==> src/rtl/i_fetch_queue.sv <==
// Instruction fetch queue: in-order {pc, instr} buffer between icache and decode.
// Latency: push visible at head 1 cycle later; no in->out bypass.
// Backpressure: in_ready = not full (independent of out_ready); redirect/reset drop all entries.
module i_fetch_queue #(
  parameter int DEPTH      = 4,
  parameter int ADDR_WIDTH = 26,
  parameter int DATA_WIDTH = 32
) (
  input  logic                     clk,
  input  logic                     rst,
  input  logic                     i_flush,
  input  logic                     in_valid,
  input  logic [ADDR_WIDTH-1:0]    in_pc,
  input  logic [DATA_WIDTH-1:0]    in_instr,
  output logic                     in_ready,
  output logic                     out_valid,
  output logic [ADDR_WIDTH-1:0]    out_pc,
  output logic [DATA_WIDTH-1:0]    out_instr,
  input  logic                     out_ready,
  output logic [$clog2(DEPTH):0]   o_count
);

  localparam int AW = $clog2(DEPTH);
  localparam int CW = AW + 1;

  // Pointer arithmetic relies on natural wrap, so DEPTH must be a power of two.
  if (DEPTH < 2 || (DEPTH & (DEPTH - 1)) != 0) begin : g_bad_depth
    $error("i_fetch_queue: DEPTH must be a power of two and >= 2");
  end

  logic [ADDR_WIDTH-1:0] pc_mem    [DEPTH];
  logic [DATA_WIDTH-1:0] instr_mem [DEPTH];
  logic [AW-1:0]         wr_ptr;
  logic [AW-1:0]         rd_ptr;
  logic [CW-1:0]         count;
  logic                  push;
  logic                  pop;

  // Handshakes: full refuses pushes even if decode pops this cycle, so in_ready
  // never depends on out_ready.
  assign in_ready  = (count != CW'(DEPTH));
  assign out_valid = (count != '0);
  assign push      = in_valid & in_ready;
  assign pop       = out_valid & out_ready;
  assign out_pc    = pc_mem[rd_ptr];
  assign out_instr = instr_mem[rd_ptr];
  assign o_count   = count;

  // Pointer and occupancy update; reset beats flush, flush beats push/pop.
  always_ff @(posedge clk) begin
    if (rst) begin
      wr_ptr <= '0;
      rd_ptr <= '0;
      count  <= '0;
    end else if (i_flush) begin
      wr_ptr <= '0;
      rd_ptr <= '0;
      count  <= '0;
    end else begin
      if (push) wr_ptr <= wr_ptr + AW'(1);
      if (pop)  rd_ptr <= rd_ptr + AW'(1);
      case ({push, pop})
        2'b10:   count <= count + CW'(1);
        2'b01:   count <= count - CW'(1);
        default: count <= count;
      endcase
    end
  end

  // Storage: zeroed on reset so the head reads 0 afterwards; otherwise written
  // only on push (pop and flush leave stale contents in place).
  always_ff @(posedge clk) begin
    if (rst) begin
      for (int i = 0; i < DEPTH; i++) begin
        pc_mem[i]    <= '0;
        instr_mem[i] <= '0;
      end
    end else if (push && !i_flush) begin
      pc_mem[wr_ptr]    <= in_pc;
      instr_mem[wr_ptr] <= in_instr;
    end
  end

  // Occupancy sanity: never above DEPTH, never popped while empty.
  always_ff @(posedge clk) begin
    if (!rst) begin
      assert (count <= CW'(DEPTH));
      assert (!(pop && count == '0));
    end
  end

endmodule

==> config.mk <==
export PLATFORM = asap7
export DESIGN_NAME = i_fetch_queue
export DESIGN_NICKNAME = d
export VERILOG_FILES = /design/src/rtl/i_fetch_queue.sv
export SDC_FILE = /design/constraint.sdc
export NUM_CORES = 1
export LEC_CHECK = 0
export ABC_CLOCK_PERIOD_IN_PS = 260
export CAP_MARGIN = 20
export CORE_UTILIZATION = 35
export CORNER = TC
export CTS_BUF_LIST = BUFx8_ASAP7_75t_R BUFx16f_ASAP7_75t_R
export DETAILED_ROUTE_END_ITERATION = 16
export DONT_BUFFER_PORTS = 1
export PLACE_DENSITY_LB_ADDON = 0.12
export SYNTH_ARGS = -nofsm -noshare
export SYNTH_HDL_FRONTEND = slang
export SYNTH_SLANG_ARGS = --single-unit
==> constraint.sdc <==
# times in ps, capacitances in fF
create_clock -name clk -period 260 [get_ports clk]
set_input_delay 26 -clock clk [delete_from_list [all_inputs] [get_ports clk]]
set_output_delay 26 -clock clk [all_outputs]
set_load 1 [all_outputs]
==> results of run 1 <==
[final cells by class]
| type | count | area, µm² | share of cell area, % |
|---|---|---|---|
| Sequential cell | 241 | 70.33 | 31.36 |
| Multi-Input combinational cell | 1028 | 96.17 | 42.88 |
| Inverter | 125 | 5.511 | 2.457 |
| Clock inverter | 6 | 0.3937 | 0.1755 |
| Clock buffer | 21 | 5.861 | 2.613 |
| Timing Repair Buffer | 416 | 41.12 | 18.33 |
| Tap cell | 168 | 4.899 | 2.184 |
[cell families (layout without fill, tap and decap cells)]
kind of cell	after synthesis	after routing	synth area share [%]
XOR/XNOR	4	4	0.3482
AND/OR/NAND/NOR	491	491	23.42
buffers and inverters	285	568	9.765
flip-flops	241	241	38.14
AO/OA/AOI/OAI	533	533	28.33
[state kept, by name (all words and copies together), names as in the netlist, named ones only]
| signal | count |
|---|---|
| instr_mem | 128 |
| pc_mem | 104 |
| o_count | 3 |
| rd_ptr | 2 |
| wr_ptr | 2 |
[tightest hold or removal path, cell delays in order]
cell,delay (ps)
NOR2x1,12
BUFx2,18
BUFx2,17
AO21x1,19
[synth_stat cells]
library cell	n	area share (%)
AO21x1	351	17
DFFHQNx1	241	38
NOR2x1	233	11
AND3x1	179	8.5
BUFx2	128	5.1
INVx1	124	2.9
OA211x2	118	7.5
NAND2x1	61	2.9
AO32x1	37	2.3
BUFx3	24	1.1
AO32x2	20	1.4
AND2x2	8	0.38
BUFx6f	5	0.40
OR3x1	5	0.24
OA21x2	4	0.22
BUFx4f	3	0.19
NAND2x2	3	0.24
XNOR2x2	2	0.17
XOR2x2	2	0.17
AOI21x1	1	0.063
AOI22x1	1	0.079
INVx2	1	0.032
OAI21x1	1	0.063
OR2x2	1	0.047
OR4x1	1	0.055
[layer usage]
layer  track usage, %  part of all wire (%)
M2              24.20                    42
M3              19.54                    47
M4              1.871                   8.4
M5              1.468                   2.0
M6                  0                     0
M7                  0                     0
[through the flow]
| stage | std cells | setup slack [ps] | hold WS (ps) | power, mW | util [%] |
|---|---|---|---|---|---|
| detailed placement | 1622 | -12.26 | 45.21 | 1.364 | 35.45 |
| global route | 2005 | -76.33 | 8.359 | 2.395 | 43.19 |
| finish | 2005 | -65.87 | 1.615 | 2.346 | 43.19 |
| floorplan | 1554 | 3.718 | 44.52 | 1.366 | - |
| CTS | 1945 | -65.24 | 0.03838 | 2.323 | 41.09 |
| global placement | 1622 | -3.161 | 44.89 | 1.363 | 35.45 |
[what timing repair did]
| action | in CTS | in global routing |
|---|---|---|
| hold buffers | 293 | 5 |
| hold endpoints to repair | 232 | 5 |
| gates cloned | 2 | 26 |
| endpoints found under the setup margin | 157 | 212 |
| pin swaps | 1 | 11 |
| setup buffers | 1 | 29 |
[where the power goes]
group | internal [mW] | leakage, nW | switching (mW)
registers | 1.14 | 53.2 | 0.0160
clock network | 0.480 | 9.49 | 0.417
logic | 0.147 | 188 | 0.150
[path summary, 6_finish.rpt]
| check | endpoint | slack [ps] | depth (start not counted) |
|---|---|---|---|
| hold reg to reg | instr_mem[3][15] | 66 | 2 |
| setup / recovery | out_pc[18] | -66 | 4 |
| hold / removal | instr_mem[0][14] | 2 | 4 |
| setup reg to reg | pc_mem[0][0] | -27 | 10 |
==> flow_metrics.py, run 1 <==
metrics = {
    "run_status": {
        "outcome": "finished, violations left",
        "violations": "setup timing",
    },
    "sta": {
        "relSlewSlack_pct": 3.156,
        "max_clock_freq_mhz": 3069,
        "hold_violations": 0,
        "rsz0062_at_grt": "yes",
        "fin_crit_sh_pct": 125.3,
        "slew_viol_final": 0,
        "layout_setup_ws_ps": -65.87,
        "fin_tns_setup_ps": -5790,
        "post-route-min-period_ps": 325.9,
        "final-setup-viol-count": 225,
        "tightest_slew_ps": 309.9,
        "finClkSkew_ps": 7.211,
    },
    "detailed_routing": {
        "wl_per_cell_um": 2.751,
        "drt_iter0_markers": 286,
        "ant_nets": 0,
        "drt-m2-wl_um": 2330,
        "vias_per_cell": 7.771,
        "wl_m3_um": 2609,
        "drt-total-wl_um": 5515,
        "wl_m4_um": 466,
        "vias": 15580,
        "drc_errors": 0,
        "drtPass1Iterations": 4,
    },
    "synth": {
        "syn-num-nets": 1617,
        "ys_ff_latch": 241,
        "synthCells": 1554,
        "synth_warnings": 1,
        "synth_area_per_cell_um2": 0.1186,
        "syn_area_um2": 184.2,
        "ys_types": 25,
        "seq_area_frac_synth_pct": 38.14,
    },
    "clock_tree": {
        "htreeDepth": 1,
        "tritoncts": "built",
        "cts_buffers": 16,
        "path_clk_slew_ps": 16,
        "clock-sinks": 241,
        "cts-root-buf": "BUFx8",
        "cts_buffer_depth": 3,
        "clk_latency_ps": 86,
    },
    "floorplanning": {
        "initial_core_util_pct": 35.48,
        "dieWidth_um": 24.94,
        "rows": 84,
        "fp.dieH_um": 24.94,
        "dieArea_um2": 622.2,
        "core_area_um2": 519.3,
        "io_pins": 126,
    },
    "worst_setup_path": {
        "crit_chain": "BUFx12f, BUFx12f, OA211x2, AO21x1",
        "worstPathRequired_ps": 234,
        "critPathBufInv": 2,
        "cp.arrival_ps": 300,
        "critical_path.top_delay_family": "flip-flops",
        "cp-start-kind": "flop",
        "crit_path_max_incr_delay_ps": 72,
        "crit_path_end_kind": "output pin",
        "rr_startpoint": "o_count[0]",
        "critPathKind": "flop to output pin",
        "crit_top_cell": "BUFx12f",
        "cp_slowest_cell": "DFFHQNx3",
        "crit_fanout": 19,
    },
    "placed_design": {
        "port_buffers": 0,
        "placed_cell_area_um2": 184.1,
        "dp_hpwl_um": 2776,
        "gp_congestion": 0.5327,
    },
    "flow_run": {
        "max_cap_viol_count": 0,
    },
    "finish": {
        "area_growth_syn_to_layout_pct": 21.73,
        "final_common_cell": "AO21x1",
        "fill_cells": 2741,
        "design_area_um2": 224.3,
        "nNetsFinal": 1891,
        "antenna_cells": 0,
        "layout-drive-gt1-share_pct": 33.26,
        "final_cell_mix": "AO21x1 (350), BUFx2 (298), DFFHQNx1 (238), NOR2x1 (233), AND3x1 (179)",
    },
    "worst_hold_path": {
        "hold_path_startpoint": "rst",
        "hold_class": "primary input to flop",
    },
    "pwr": {
        "p_leak_nw": 251.0,
        "powerDensity_nw_per_um2": 10460,
        "peakVddDrop_mv": 4.253,
    },
    "global_routing": {
        "overflow": 0,
        "first_global_vias": 13418,
        "grt_pass1_wl_um": 7648,
        "grt_max_degree": 128,
        "grt_usage_pct": 9.717,
    },
}
Power figures use the tool's default switching activity.
==> run 2: changes to the inputs <==
--- a/config.mk
+++ b/config.mk
@@ -5,11 +5,12 @@
 export SDC_FILE = /design/constraint.sdc
 export NUM_CORES = 1
 export LEC_CHECK = 0
-export ABC_CLOCK_PERIOD_IN_PS = 260
+export ABC_CLOCK_PERIOD_IN_PS = 305
 export CAP_MARGIN = 20
 export CORE_UTILIZATION = 35
 export CORNER = TC
 export CTS_BUF_LIST = BUFx8_ASAP7_75t_R BUFx16f_ASAP7_75t_R
+export CTS_CLUSTER_SIZE = 10
 export DETAILED_ROUTE_END_ITERATION = 16
 export DONT_BUFFER_PORTS = 1
 export PLACE_DENSITY_LB_ADDON = 0.12
==> constraint.sdc (replaced) <==
# times in ps, capacitances in fF
create_clock -name clk -period 305 [get_ports clk]
set_input_delay 30.5 -clock clk [delete_from_list [all_inputs] [get_ports clk]]
set_output_delay 30.5 -clock clk [all_outputs]
set_load 1 [all_outputs]
==> run 2 against run 1 <==
The run still ends with setup timing unresolved. Sequential power is 14% lower. Utilization is 0.41 points lower. Sequential cell count stayed put. Clock power is 14% higher. Final cell count is 1.1% higher. First-iteration DRC count is 14% higher. Total power is 4.4% lower. Hold slack better by 3.1 ps. Wire length is 4.7% lower. Clock-buffer cell count is 8 higher.
==> flow_metrics.py, run 2 (synthesis gave the netlist of run 1 again) <==
metrics = {
    "detailed_routing": {
        "ant_nets": 0,
        "drtPass1Iterations": 4,
        "vias": 15449,
        "drt-total-wl_um": 5255,
        "wl_per_cell_um": 2.591,
        "drc_errors": 0,
        "drt_iter0_markers": 325,
        "vias_per_cell": 7.618,
    },
    "finish": {
        "instances_no_fill": 2028,
        "final_util_pct": 42.78,
        "fill_cells": 2760,
        "top_register": "instr_mem",
        "layout-drive-gt1-share_pct": 33.49,
        "final_common_cell": "BUFx2",
        "final_cell_mix": "BUFx2 (371), AO21x1 (350), DFFHQNx1 (238), NOR2x1 (233), AND3x1 (179)",
        "antenna_cells": 0,
        "area_growth_syn_to_layout_pct": 20.58,
        "nNetsFinal": 1912,
        "final-seq-area_um2": 70.33,
        "largest_reg_flops": 128,
        "design_area_um2": 222.2,
        "multiInputGateArea_um2": 96.17,
    },
    "sta": {
        "post-route-min-period_ps": 342.7,
        "fin_tns_setup_ps": -1636,
        "relSlewSlack_pct": 8.616,
        "layout_setup_ws_ps": -37.74,
        "finClkSkew_ps": 9.547,
        "fin_crit_sh_pct": 112.4,
        "hold_violations": 0,
        "max_clock_freq_mhz": 2918,
        "tightest_slew_ps": 292.4,
        "final-setup-viol-count": 59,
        "slew_viol_final": 0,
        "hold_slack_ps": 4.753,
        "rsz0062_at_grt": "yes",
    },
    "clock_tree": {
        "cts_buffer_depth": 3,
        "htreeDepth": 1,
        "clk_latency_ps": 96,
        "tritoncts": "built",
        "path_clk_slew_ps": 12,
        "cts-root-buf": "BUFx8",
        "cts_buffers": 28,
        "clock-sinks": 241,
    },
    "placed_design": {
        "placed_cell_area_um2": 181.9,
        "dp_hpwl_um": 2593,
        "gp_congestion": 0.5250,
        "placed_cells": 1604,
        "port_buffers": 0,
    },
    "pwr": {
        "peakVddDrop_mv": 3.465,
        "p_leak_nw": 240.6,
        "powerDensity_nw_per_um2": 10090,
    },
    "worst_hold_path": {
        "hold_class": "primary input to flop",
    },
    "floorplanning": {
        "initial_core_util_pct": 35.48,
        "io_pins": 126,
        "core_area_um2": 519.3,
        "fp.dieH_um": 24.94,
        "rows": 84,
        "dieWidth_um": 24.94,
        "dieArea_um2": 622.2,
    },
    "worst_setup_path": {
        "crit_fanout": 30,
        "crit_path_end_kind": "output pin",
        "crit_path_max_incr_delay_ps": 81,
        "critPathKind": "flop to output pin",
        "cp.arrival_ps": 312,
        "critPathCapture": "out_instr[28]",
        "cp-start-kind": "flop",
        "worstPathRequired_ps": 275,
        "reg2regPathDepth": 7,
        "cp_slowest_cell": "DFFHQNx3",
        "crit_chain": "BUFx3, BUFx12f, OA211x2, AO21x1",
        "rr_startpoint": "o_count[1]",
        "r2r-end": "pc_mem[0][6]",
        "r2r_setup_slack_ps": -0.8,
    },
    "global_routing": {
        "grt_usage_pct": 9.927,
        "first_global_vias": 14074,
        "grt_max_degree": 146,
        "grt_pass1_wl_um": 7861,
        "overflow": 0,
    },
    "run_status": {
        "violations": "setup timing",
        "outcome": "finished, violations left",
    },
    "flow_run": {
        "max_cap_viol_count": 0,
    },
}
[run 2: what timing repair did]
item                       CTS  global route
setup buffers                4             3
cloned                       5             0
pin swaps                    4             6
setup endpoints to repair   58           191
hold buffers               332            40
hold endpoints to repair   238            54
[run 2: per-stage QoR]
| step | total power, mW | setup WS (ps) |
|---|---|---|
| detailed placement | 1.159 | 14.87 |
| global placement | 1.158 | 6.215 |
| CTS | 2.245 | -36.84 |
| floorplan | 1.164 | 48.72 |
| finish | 2.242 | -37.74 |
| global route | 2.297 | -46.61 |
[run 2: final cells by class]
class,count,share of cell area [%]
Clock buffer,29,3.990
Inverter,125,2.487
Multi-Input combinational cell,1028,43.29
Clock inverter,12,0.3609
Sequential cell,241,31.66
Tap cell,168,2.205
Timing Repair Buffer,425,16.01
[run 2: power by group]
part           internal, mW  switching [mW]  leakage [nW]  total [mW]
Combinational         0.104           0.126           173       0.230
Sequential            0.976          0.0137          53.2       0.989
Clock                 0.621           0.402          14.4        1.02
[run 2: worst min-delay path by stage]
| stage | startpoint | to | slack [ps] | depth (start not counted) |
|---|---|---|---|---|
| global route | in_instr[8] | instr_mem[0][8] | 1 | 5 |
| finish | in_pc[3] | pc_mem[2][3] | 5 | 5 |
| CTS | in_instr[27] | instr_mem[0][27] | -52 | 2 |
| detailed placement | in_pc[10] | pc_mem[2][10] | 50 | 2 |
| global placement | in_pc[7] | pc_mem[1][7] | 49 | 2 |
| floorplan | in_instr[0] | instr_mem[0][0] | 49 | 2 |
[run 2: per-layer routing]
metal  vias up  wire length [µm]  global-route usage [%]
M7           -                 0                       0
M6           0                 0                       0
M5           0               140                   1.697
M4         118               475                   2.341
M3         836              2499                   20.42
M2        8567              2140                   23.62
M1        5928                 -                       -
[run 2: worst max-delay path, delay by kind of cell, from the launching register on]
family / cells / cell delay, ps
DFF: 1 / 81
AOI/OAI and AO/OA: 2 / 70
buffers and inverters: 2 / 51
